File: src/rtl/uba_intr_pkg.sv
// uba_intr_pkg: shared states, BR indices and widths for the UBA interrupt-acknowledge responder
package uba_intr_pkg;
  typedef enum logic [1:0] {IDLE, ARB, ACK, RESP} state_e;
  localparam int BR7 = 7;
  localparam int BR6 = 6;
  localparam int BR5 = 5;
  localparam int BR4 = 4;
  localparam int N_DEV = 5;
  localparam int VECT_W = 18;
  localparam int DATA_W = 36;
endpackage

File: src/rtl/uba_intr_ack_if.sv
// uba_intr_ack_if: WRU bus side and device interrupt lines of the interrupt-acknowledge responder
interface uba_intr_ack_if;
  import uba_intr_pkg::*;
  logic wruREQ;
  logic [2:0] wruPI;
  logic [2:0] statPIH;
  logic [2:0] statPIL;
  logic [1:N_DEV][BR7:BR4] devINTR;
  logic [1:N_DEV] devACK;
  logic [BR7:BR4] devACKBR;
  logic devVECTV;
  logic [0:VECT_W-1] devVECT;
  logic wruACK;
  logic [0:DATA_W-1] wruDATA;
  logic wruTMO;
  modport slave (
    input wruREQ, wruPI, statPIH, statPIL, devINTR, devVECTV, devVECT,
    output devACK, devACKBR, wruACK, wruDATA, wruTMO
  );
  modport master (
    output wruREQ, wruPI, statPIH, statPIL, devINTR, devVECTV, devVECT,
    input devACK, devACKBR, wruACK, wruDATA, wruTMO
  );
endinterface

File: src/rtl/uba_intr_arb.sv
// uba_intr_arb: picks the group, BR level and device that answer a WRU for one PI level
module uba_intr_arb
  import uba_intr_pkg::*;
(
  input  logic [2:0] i_level,
  input  logic [2:0] i_pih,
  input  logic [2:0] i_pil,
  input  logic [1:N_DEV][BR7:BR4] i_intr,
  output logic o_valid,
  output logic [1:N_DEV] o_dev,
  output logic [BR7:BR4] o_br
);
  logic [BR7:BR4][1:N_DEV] w_col;
  logic [1:N_DEV] w_req;
  logic w_hi;
  logic w_lo;
  logic w_found;
  for (genvar b = BR4; b <= BR7; b++) begin : g_br
    for (genvar d = 1; d <= N_DEV; d++) begin : g_dev
      assign w_col[b][d] = i_intr[d][b];
    end
  end
  // PI 0 means the group is disabled, so it never matches
  assign w_hi = (i_level != 3'd0) && (i_pih == i_level) && |{w_col[BR7], w_col[BR6]};
  assign w_lo = (i_level != 3'd0) && (i_pil == i_level) && |{w_col[BR5], w_col[BR4]};
  assign o_valid = w_hi || w_lo;
  assign o_br = w_hi ? (|w_col[BR7] ? 4'b1000 : 4'b0100)
              : w_lo ? (|w_col[BR5] ? 4'b0010 : 4'b0001) : 4'b0000;
  assign w_req = ({N_DEV{o_br[BR7]}} & w_col[BR7]) | ({N_DEV{o_br[BR6]}} & w_col[BR6])
               | ({N_DEV{o_br[BR5]}} & w_col[BR5]) | ({N_DEV{o_br[BR4]}} & w_col[BR4]);
  // lowest-numbered requesting device wins within the chosen BR level
  always_comb begin
    o_dev = '0;
    w_found = 1'b0;
    for (int d = 1; d <= N_DEV; d++) begin
      o_dev[d] = w_req[d] && !w_found;
      w_found = w_found || w_req[d];
    end
  end
endmodule

File: src/rtl/uba_intr_ack.sv
// uba_intr_ack: WRU interrupt-acknowledge responder; optional ACK timeout under UBA_WRU_TIMEOUT_EN
module uba_intr_ack
  import uba_intr_pkg::*;
#(
  parameter int TIMEOUT = 64,
  parameter int CNTW = 7
) (
  input logic clk,
  input logic rst,
  uba_intr_ack_if.slave bus
);
  state_e r_state;
  state_e w_next;
  logic [2:0] r_pi;
  logic [1:N_DEV] r_dev;
  logic [1:N_DEV] w_dev;
  logic [BR7:BR4] r_br;
  logic [BR7:BR4] w_br;
  logic w_win;
  logic w_expire;
  logic [0:VECT_W-1] w_vect;
  logic [0:DATA_W-1] r_data;
  if (2 ** CNTW <= TIMEOUT) begin : g_bad_cntw
    $error("uba_intr_ack: CNTW too narrow for TIMEOUT");
  end
  uba_intr_arb u_arb (
    .i_level(r_pi),
    .i_pih(bus.statPIH),
    .i_pil(bus.statPIL),
    .i_intr(bus.devINTR),
    .o_valid(w_win),
    .o_dev(w_dev),
    .o_br(w_br)
  );
`ifdef UBA_WRU_TIMEOUT_EN
  logic [CNTW-1:0] r_cnt;
  logic r_tmo;
  assign w_expire = (r_state == ACK) && !bus.devVECTV && (r_cnt == CNTW'(TIMEOUT - 1));
  // counter idles at zero outside ACK so every ACK starts fresh; timeout flag is sticky
  always_ff @(posedge clk or negedge rst)
    if (!rst) begin
      r_cnt <= '0;
      r_tmo <= 1'b0;
    end else begin
      r_cnt <= (r_state == ACK) ? r_cnt + 1'b1 : '0;
      r_tmo <= r_tmo || w_expire;
    end
  assign bus.wruTMO = r_tmo;
`else
  assign w_expire = 1'b0;
  assign bus.wruTMO = 1'b0;
`endif
  // next-state logic; WRU strobes outside IDLE are dropped, not queued
  always_comb begin
    w_next = r_state;
    unique case (r_state)
      IDLE: w_next = bus.wruREQ ? ARB : IDLE;
      ARB: w_next = w_win ? ACK : RESP;
      ACK: w_next = (bus.devVECTV || w_expire) ? RESP : ACK;
      default: w_next = IDLE;
    endcase
  end
  // state register
  always_ff @(posedge clk or negedge rst)
    if (!rst) r_state <= IDLE;
    else r_state <= w_next;
  assign w_vect = (r_state == ACK && bus.devVECTV) ? bus.devVECT : '0;
  // latch the requested level, the arbitration winner, and the response word on RESP entry
  always_ff @(posedge clk or negedge rst)
    if (!rst) begin
      r_pi <= '0;
      r_dev <= '0;
      r_br <= '0;
      r_data <= '0;
    end else begin
      if (r_state == IDLE && bus.wruREQ) r_pi <= bus.wruPI;
      if (r_state == ARB) begin
        r_dev <= w_dev;
        r_br <= w_br;
      end
      if (w_next == RESP) r_data <= {{(DATA_W - VECT_W){1'b0}}, w_vect};
    end
  assign bus.devACK = (r_state == ACK) ? r_dev : '0;
  assign bus.devACKBR = (r_state == ACK) ? r_br : '0;
  assign bus.wruACK = (r_state == RESP);
  assign bus.wruDATA = r_data;
endmodule

File: src/flat_wrapper.sv
// flat-port wrapper written by rule: the top's interface ports become plain ports
module uba_intr_ack_flat import uba_intr_pkg::*;
#(
  parameter int TIMEOUT = 64,
  parameter int CNTW = 7
)
  (clk, rst, bus_wruREQ, bus_wruPI, bus_statPIH, bus_statPIL, bus_devINTR, bus_devVECTV, bus_devVECT, bus_devACK, bus_devACKBR, bus_wruACK, bus_wruDATA, bus_wruTMO);
  uba_intr_ack_if bus_i ();
  input logic clk;
  input logic rst;
  input wire logic [$bits(bus_i.wruREQ)-1:0] bus_wruREQ;
  input wire logic [$bits(bus_i.wruPI)-1:0] bus_wruPI;
  input wire logic [$bits(bus_i.statPIH)-1:0] bus_statPIH;
  input wire logic [$bits(bus_i.statPIL)-1:0] bus_statPIL;
  input wire logic [$bits(bus_i.devINTR)-1:0] bus_devINTR;
  input wire logic [$bits(bus_i.devVECTV)-1:0] bus_devVECTV;
  input wire logic [$bits(bus_i.devVECT)-1:0] bus_devVECT;
  output wire logic [$bits(bus_i.devACK)-1:0] bus_devACK;
  output wire logic [$bits(bus_i.devACKBR)-1:0] bus_devACKBR;
  output wire logic [$bits(bus_i.wruACK)-1:0] bus_wruACK;
  output wire logic [$bits(bus_i.wruDATA)-1:0] bus_wruDATA;
  output wire logic [$bits(bus_i.wruTMO)-1:0] bus_wruTMO;
  assign bus_i.wruREQ = bus_wruREQ;
  assign bus_i.wruPI = bus_wruPI;
  assign bus_i.statPIH = bus_statPIH;
  assign bus_i.statPIL = bus_statPIL;
  assign bus_i.devINTR = bus_devINTR;
  assign bus_i.devVECTV = bus_devVECTV;
  assign bus_i.devVECT = bus_devVECT;
  assign bus_devACK = bus_i.devACK;
  assign bus_devACKBR = bus_i.devACKBR;
  assign bus_wruACK = bus_i.wruACK;
  assign bus_wruDATA = bus_i.wruDATA;
  assign bus_wruTMO = bus_i.wruTMO;
  uba_intr_ack #(.TIMEOUT(TIMEOUT), .CNTW(CNTW)) u_core (.clk(clk), .rst(rst), .bus(bus_i));
endmodule
File: config.mk
export PLATFORM = ihp-sg13g2
export DESIGN_NAME = uba_intr_ack_flat
export DESIGN_NICKNAME = d
export VERILOG_FILES = /design/src/rtl/uba_intr_pkg.sv /design/src/rtl/uba_intr_ack_if.sv /design/src/rtl/uba_intr_arb.sv /design/src/rtl/uba_intr_ack.sv /design/src/flat_wrapper.sv
export SDC_FILE = /design/constraint.sdc
export NUM_CORES = 1
export LEC_CHECK = 0
export ABC_AREA = 1
export BUFFER_PORTS_ARGS = -buffer_cell sg13g2_buf_4
export CAP_MARGIN = 25
export CORE_UTILIZATION = 25
export CTS_CLUSTER_DIAMETER = 200
export CTS_CLUSTER_SIZE = 6
export DETAILED_ROUTE_END_ITERATION = 12
export HOLD_SLACK_MARGIN = 0.05
export SYNTH_ARGS = -nofsm -noshare
export SYNTH_HDL_FRONTEND = slang
export SYNTH_SLANG_ARGS = --single-unit
File: constraint.sdc
create_clock -name clk -period 3.4 [get_ports clk]
set_input_delay 0.85 -clock clk [delete_from_list [all_inputs] [get_ports clk]]
set_output_delay 0.85 -clock clk [all_outputs]
set_load 0.005 [all_outputs]
==> impl_metrics.ini, run 1 <==
[timing]
setup_tns_ps = 0
final_hold_viol_count = 0
setup_slack_ps = 1515
maxSlewHeadroom_pct = 90.31
holdWs_ps = 290.8
setup_viol = 0
grt_setup_unrepaired = false
drv_fanout = 0
maxSlewViolCount = 0
post-route-period-util_pct = 55.43
worstMarginPinSlew_ps = 243.0
fmax_mhz = 530.6
finClkSkew_ps = 2.745
finalCriticalPeriod_ps = 1885

[setup_path]
crit_required_ps = 2550
path_max_fanout = 7
crit_slowest_cell = dfrbpq_1
endpoint_kind = output pin
max_stage_delay_ps = 200
cpMostUsedCell = inv_1
path_class = reg -> out
critPathArrivalTime_ps = 1030
cp_num_buf_inv = 4
crit_family = buffers and inverters
cp_cell_sequence = inv_1, nor2_1, inv_1, buf_1, nor2b_1, buf_4
worst_setup_path_start_kind = flop

[yosys]
synth-xor-area-share_pct = 1.755
ys_seq_elements = 32
syn_area_per_cell_um2 = 13.45
ys.warnings.count = 1
synth_comb_area_leader = simple AND/OR/NAND/NOR gates
synth_top_area_share_pct = 47.39
yosys.area_share.simple_pct = 28.96
seq_area_frac_synth_pct = 47.39
synth_top_cell_by_area = dfrbpq_1
synthMuxAreaShare_pct = 1.097
synth_cell_types = 24
postSynthCellCount = 246
synth_area_um2 = 3308
synthTopCellsByArea = dfrbpq_1 (47%), nand2_1 (11%), inv_1 (5.8%)
synth_compound_area_share_pct = 9.215

[layout]
fin_nets = 393
area_growth_pct = 39.17
postLayoutCellArea_um2 = 4603
diodes = 0
layout-drive-gt1-share_pct = 30.29

[global_route]
antenna_found_initial = 0
grt_pass1_wl_mm = 11.92
track_usage_pct = 4.886
grt_max_degree = 9
grt_overflow = 0
grt_pass1_vias = 1816

[placement]
place_ws_ps = 1302
port_buffers = 78
dp_hpwl_mm = 6.841
gp_congestion = 0.5220
place_area_um2 = 4473

[floorplanning]
die_area_um2 = 22510
die_h_um = 150.0
ios = 98
num_tap_cells = 0
core_area_um2 = 13010
fp-row-count = 30
initial_core_util_pct = 25.43
fp.dieW_um = 150.0

[route]
drt_iter0_markers = 74
num_vias = 1666
drtAntennaViolNets = 0
drcViolationCount = 0
wl_per_cell_um = 23.29
first_pass_iters = 4
wirelength_mm = 7.918
vias_per_cell = 4.900

[pwr]
peakVddDrop_v = 0.004276
powerDensity_nw_per_um2 = 297.0
cellLeakagePower_uw = 0.5497

[cts]
cts_hold_buf = 0
cts_buffers = 9
clockRootBuffer = buf_4
h-tree-depth = 3
cts-resized-gates = 0
cts_setup_buffers = 0
cts_sinks = 32
cts_tree = done
clock_path_buffers = 2
clk_latency_ps = 220
path_clk_slew_ps = 40

[flow_run]
drv_cap = 0

[worst_hold_path]
hold_class = reg -> reg

[run_status]
status = finished, final reports clean
==> routing by layer <==
metal / vias up / track usage [%] / routed length, um
Metal5: - / 0 / 0
Metal1: 937 / - / -
Metal3: 18 / 7.905 / 3544
Metal4: 0 / 0 / 76
Metal2: 711 / 12.09 / 4297
==> per-stage QoR <==
step                      power, uW  utilization (%)  std cells
after floorplan               995.0                -        264
after global placement         1196            34.38        331
after detailed placement       1204            34.38        331
after CTS                      1386            35.38        340
after global routing           1461            35.38        340
final                          1367            35.38        340
==> report_power, final <==
group	switching [uW]	internal [uW]
Combinational	221	225
Sequential	48.5	692
Clock	83.7	96.5
Total	353	1010
==> final timing paths <==
| path | from | end | slack [ps] | cells past startpoint |
|---|---|---|---|---|
| min | u_core.r_dev[5]$_DFFE_PN0P_ | u_core.r_dev[5]$_DFFE_PN0P_ | 290 | 2 |
| max | u_core.r_state[1]$_DFF_PN0_ | bus_devACKBR[0] | 1520 | 6 |
| max reg2reg | u_core.r_pi[2]$_DFFE_PN0P_ | u_core.bus.wruDATA[21]$_DFFE_PN0P_ | 2000 | 11 |
| min reg2reg | u_core.r_dev[5]$_DFFE_PN0P_ | u_core.r_dev[5]$_DFFE_PN0P_ | 290 | 2 |
| max in group asynchronous | rst | u_core.r_state[0]$_DFF_PN0_ | 1870 | 4 |
| min in group asynchronous | rst | u_core.bus.wruDATA[20]$_DFFE_PN0P_ | 840 | 1 |
==> cell usage in the layout (no fill, tap or decap), types with 10 or more instances in the layout <==
master,n
tielo,19
buf_1,11
o21ai_1,21
nand2_1,49
nor2_1,23
inv_1,35
buf_4,87
dfrbpq_1,32
a21oi_1,10
==> cell usage after synthesis <==
cell type and number:
a21o_1 1, a21oi_1 10, a22oi_1 1, and2_1 1, buf_1 20, buf_2 1, buf_8 1, dfrbpq_1 32
inv_1 35, inv_2 1, mux2_1 2, nand2_1 49, nand2_2 5, nand2b_1 7, nand3_1 9, nor2_1 23
nor2_2 5, nor2b_1 9, nor2b_2 5, nor3_1 2, o21ai_1 21, or2_1 1, tielo 1, xor2_1 4
==> tightest hold or removal path: stages (launching register included) <==
cell      delay, ps
dfrbpq_1        180
nand2_1          40
nand2_1          40
==> cells by family (layout without fill, tap and decap cells) <==
logic type	Yosys count	in the layout
and+or+nand+nor	116	116
buffers and inverters	58	134
AOI/OAI and AO/OA	33	33
DFF	32	32
xor gates and xnor gates	4	4
muxes	2	2
other	1	19
==> flip-flops by register name, indices dropped and copies added, names as in the netlist <==
| register | flops |
|---|---|
| u_core.r_br | 4 |
| u_core.r_state | 2 |
| u_core.r_dev | 5 |
| u_core.r_pi | 3 |
| u_core.bus.wruDATA | 18 |
==> cell type report <==
class                   count  area (um2)
tie cells                  19       137.9
inverters                  36       197.8
clock buffers               9       130.6
repair buffers             89        1212
flip-flops and latches     32        1568
multi-input cells         155        1357
fillers                   876        8406
No activity file was read; power rests on OpenSTA's default activity.
==> run 2: changes to the inputs <==
==> constraint.sdc (replaced) <==
create_clock -name clk -period 1.8 [get_ports clk]
set_input_delay 0.45 -clock clk [delete_from_list [all_inputs] [get_ports clk]]
set_output_delay 0.45 -clock clk [all_outputs]
set_load 0.005 [all_outputs]
==> impl_metrics.ini, run 2 (synthesis gave the netlist of run 1 again) <==
[run_status]
status = finished, final reports clean

[layout]
largest_reg_flops = 18
multi_input_area_um2 = 1357
nFillCells = 870
final_common_cell = buf_4
regArea_um2 = 1568
diodes = 0
area_growth_pct = 40.37
instances_no_fill = 341
final_cell_mix = buf_4 (87), nand2_1 (49), inv_1 (35), dfrbpq_1 (32), nor2_1 (23)
fin_nets = 394
layout-drive-gt1-share_pct = 30.79

[route]
num_vias = 1631
drt_iter0_markers = 76
drtAntennaViolNets = 0
drcViolationCount = 0
first_pass_iters = 4
vias_per_cell = 4.783
wirelength_mm = 7.790
wl_per_cell_um = 22.84

[timing]
drv_fanout = 0
holdWs_ps = 290.6
setup_viol = 0
finalCriticalPeriod_ps = 1486
setup_slack_ps = 314.3
grt_setup_unrepaired = false
worstMarginPinSlew_ps = 365.7
finClkSkew_ps = 3.495
setup_tns_ps = 0
maxSlewHeadroom_pct = 85.41
final_hold_viol_count = 0
fmax_mhz = 673.1
post-route-period-util_pct = 82.54
maxSlewViolCount = 0

[setup_path]
crit_required_ps = 1350
worst_setup_path_start_kind = flop
path_max_fanout = 7
path_class = reg -> out
rr_worst_depth = 11
endpoint_kind = output pin
critPathArrivalTime_ps = 1040

[global_route]
grt_overflow = 0
antenna_found_initial = 0
grt_pass1_wl_mm = 11.80
grt_pass1_vias = 1831
grt_max_degree = 9
track_usage_pct = 4.837

[flow_run]
drv_cap = 0

[floorplanning]
fp-row-count = 30
fp.dieW_um = 150.0
die_h_um = 150.0
ios = 98
core_area_um2 = 13010
initial_core_util_pct = 25.43
num_tap_cells = 0
die_area_um2 = 22510

[placement]
dp.cells = 332
place_ws_ps = 110.9
dp_hpwl_mm = 6.777
port_buffers = 78
gp_congestion = 0.5095

[cts]
cts_tree = done
cts_sinks = 32
clock_path_buffers = 2
cts-resized-gates = 0
cts_setup_buffers = 0
clockRootBuffer = buf_4
path_clk_slew_ps = 30
h-tree-depth = 3
cts_hold_buf = 0
cts_buffers = 9
clk_latency_ps = 220

[pwr]
powerDensity_nw_per_um2 = 567.8
cellLeakagePower_uw = 0.5497
peakVddDrop_v = 0.009578

[worst_hold_path]
hold_class = reg -> reg
whs_path_depth = 2
[run 2: changes by cell type in the layout (fill, tap and decap cells not counted), sizes merged]
cell,delta
buf,+1
[run 2: where the power goes]
group | total, uW | internal [uW] | switching (uW)
sequential | 1400 | 1310 | 91.9
clock | 335 | 182 | 152
combinational | 902 | 473 | 429
total | 2640 | 1960 | 673
[run 2: final cells by class]
| cell class | count | area share (%) |
|---|---|---|
| tie | 19 | 2.970 |
| sequential | 32 | 33.76 |
| clock buffer | 9 | 2.814 |
| timing repair buffer | 90 | 26.96 |
| multi-input combinational | 155 | 29.23 |
| inverter | 36 | 4.259 |
[run 2: worst paths after layout]
kind,to,startpoint,slack [ps]
worst max-delay path,bus_devACK[3],u_core.r_state[1]$_DFF_PN0_,310
worst min-delay path,u_core.bus.wruDATA[33]$_DFFE_PN0P_,u_core.bus.wruDATA[33]$_DFFE_PN0P_,290
worst max register to register,u_core.bus.wruDATA[34]$_DFFE_PN0P_,u_core.r_pi[2]$_DFFE_PN0P_,370
worst min register to register,u_core.bus.wruDATA[33]$_DFFE_PN0P_,u_core.bus.wruDATA[33]$_DFFE_PN0P_,290
max in group asynchronous,u_core.bus.wruDATA[33]$_DFFE_PN0P_,rst,1060
min in group asynchronous,u_core.bus.wruDATA[20]$_DFFE_PN0P_,rst,440
[run 2: metal layers]
metal	global-route usage (%)	wire, um	up-vias
Metal2	11.03	4041	674
Metal1	-	-	935
Metal3	8.557	3657	22
Metal4	0	91	0
Metal5	0	0	-
[run 2: stage by stage]
stage	util, %	instance area [um2]	total power [uW]
floorplan	-	3438	1880
global placement	34.69	4512	2302
detailed placement	34.69	4512	2326
CTS	35.69	4643	2669
global route	35.69	4643	2811
finish	35.69	4643	2636
[run 2: worst max-delay path, stage by stage (launching register included)]
cell	delay, ps
dfrbpq_1	200
inv_1	50
nor2_1	110
inv_1	110
buf_1	150
nor2_1	90
buf_4	110
==> run 3: changes to the inputs <==
==> constraint.sdc (replaced) <==
create_clock -name clk -period 1.3 [get_ports clk]
set_input_delay 0.325 -clock clk [delete_from_list [all_inputs] [get_ports clk]]
set_output_delay 0.325 -clock clk [all_outputs]
set_load 0.005 [all_outputs]
==> impl_metrics.ini, run 3 (synthesis gave the netlist of run 1 again) <==
[setup_path]
rr_startpoint = u_core.r_pi[0]$_DFFE_PN0P_
cp_cell_sequence = inv_2, nor2b_2, nand2_2, nand2_2, nand2_2, nor2b_2, nor2_2, a22oi_1, buf_2, buf_2, nand2_1, o21ai_1
endpoint_kind = flop
rr_worst_depth = 12
worst_setup_path_start_kind = flop
critPathArrivalTime_ps = 1280
reg2reg_slack_ps = 100
crit_required_ps = 1380
max_stage_delay_ps = 190
path_class = reg -> reg
path_max_fanout = 6
rr_endpoint = u_core.bus.wruDATA[24]$_DFFE_PN0P_
crit_slowest_cell = dfrbpq_2
cpMostUsedCell = nand2_2

[layout]
multi_input_area_um2 = 1444
final_common_cell = buf_4
final_cell_mix = buf_4 (89), buf_1 (40), inv_1 (34), nand2_1 (34), dfrbpq_1 (28)
diodes = 0
fin_nets = 428
regArea_um2 = 1575
largest_reg_flops = 18
area_growth_pct = 51.29
instances_no_fill = 375
layout-drive-gt1-share_pct = 36.53
nFillCells = 850

[timing]
setup_viol = 0
maxSlewViolCount = 0
worstMarginPinSlew_ps = 250.3
finalCriticalPeriod_ps = 1196
setup_tns_ps = 0
final_hold_viol_count = 0
post-route-period-util_pct = 92.03
drv_fanout = 0
maxSlewHeadroom_pct = 90.02
grt_setup_unrepaired = true
finClkSkew_ps = 5.371
fmax_mhz = 835.8

[route]
drcViolationCount = 0
drtAntennaViolNets = 0
drt_iter0_markers = 71
num_vias = 1735
vias_per_cell = 4.627
wl_per_cell_um = 21.45
wirelength_mm = 8.045
first_pass_iters = 4

[cts]
clockRootBuffer = buf_4
cts_tree = done
clock_path_buffers = 2
cts_sinks = 32
cts_hold_buf = 0
cts_buffers = 9
path_clk_slew_ps = 40
clk_latency_ps = 220
h-tree-depth = 3

[worst_hold_path]
holdPathEnd = u_core.bus.wruDATA[28]$_DFFE_PN0P_
whs_path_depth = 3
min-delay-start = bus_devVECT[7]
hold_class = in -> reg

[placement]
gp_congestion = 0.5216
dp.cells = 360
port_buffers = 78
dp_hpwl_mm = 6.821

[floorplanning]
ios = 98
die_area_um2 = 22510
fp-row-count = 30
num_tap_cells = 0
core_area_um2 = 13010
initial_core_util_pct = 25.43
fp.dieW_um = 150.0
die_h_um = 150.0

[pwr]
cellLeakagePower_uw = 0.5300
finalPower_uw = 3837
powerDensity_nw_per_um2 = 766.7
peakVddDrop_v = 0.008786

[global_route]
track_usage_pct = 4.958
grt_pass1_vias = 1907
grt_pass1_wl_mm = 12.28
antenna_found_initial = 0
grt_overflow = 0
grt_max_degree = 9

[flow_run]
drv_cap = 0

[run_status]
status = finished, final reports clean
[run 3: how the worst max path moves through the flow]
stage,from,end,slack [ps],depth (start not counted)
4_1_cts,u_core.r_pi[1]$_DFFE_PN0P_,u_core.bus.wruDATA[27]$_DFFE_PN0P_,20,11
2_1_floorplan,bus_devINTR[3],u_core.r_dev[3]$_DFFE_PN0P_,60,12
3_5_place_dp,bus_statPIH[2],u_core.bus.wruDATA[18]$_DFFE_PN0P_,-100,10
6_report,u_core.r_pi[0]$_DFFE_PN0P_,u_core.bus.wruDATA[24]$_DFFE_PN0P_,100,12
3_3_place_gp,bus_statPIH[2],u_core.bus.wruDATA[26]$_DFFE_PN0P_,-100,10
5_1_grt,u_core.r_pi[0]$_DFFE_PN0P_,u_core.r_dev[5]$_DFFE_PN0P_,-30,12
[run 3: repair_timing]
item                       4_1_cts  5_1_grt
setup buffers                    0        6
setup endpoints to repair        7       30
resized for setup                2       32
pin swaps                        0        9
[run 3: area by class of cell]
| class | instances | share of cell area [%] |
|---|---|---|
| flip-flops and latches | 32 | 31.47 |
| repair buffers | 124 | 30.31 |
| multi-input cells | 155 | 28.86 |
| inverters | 36 | 3.988 |
| tie cells | 19 | 2.756 |
| clock buffers | 9 | 2.611 |
[run 3: per-layer routing]
metal | vias to the layer above | wire length (um) | global-route usage [%] | share of wire, %
Metal3 | 11 | 3657 | 8.176 | 45
Metal4 | 0 | 102 | 0 | 1.3
Metal1 | 1003 | - | - | -
Metal2 | 721 | 4286 | 12.07 | 53
Metal5 | - | 0 | 0 | 0
[run 3: per-stage QoR]
step | area [um2] | setup WS (ps) | hold WS, ps | utilization [%]
after floorplan | 3438 | 55.36 | 269.3 | -
after global placement | 4688 | -95.91 | 281.5 | 36.04
after detailed placement | 4688 | -99.23 | 284.4 | 36.04
after CTS | 4824 | 24.48 | 259.8 | 37.09
after global routing | 5004 | -27.08 | 250.6 | 38.47
final | 5004 | 103.6 | 270.9 | 38.47
[run 3: where the power goes]
part	internal [uW]	switching [uW]
Sequential	1820	135
Clock	252	221
Combinational	753	653
[run 3: critical path: cells and delay by family (launching register included)]
| family | cells | cell delay [ps] |
|---|---|---|
| compound gates | 2 | 120 |
| buf+inv | 3 | 260 |
| flops | 1 | 190 |
| simple gates | 7 | 490 |
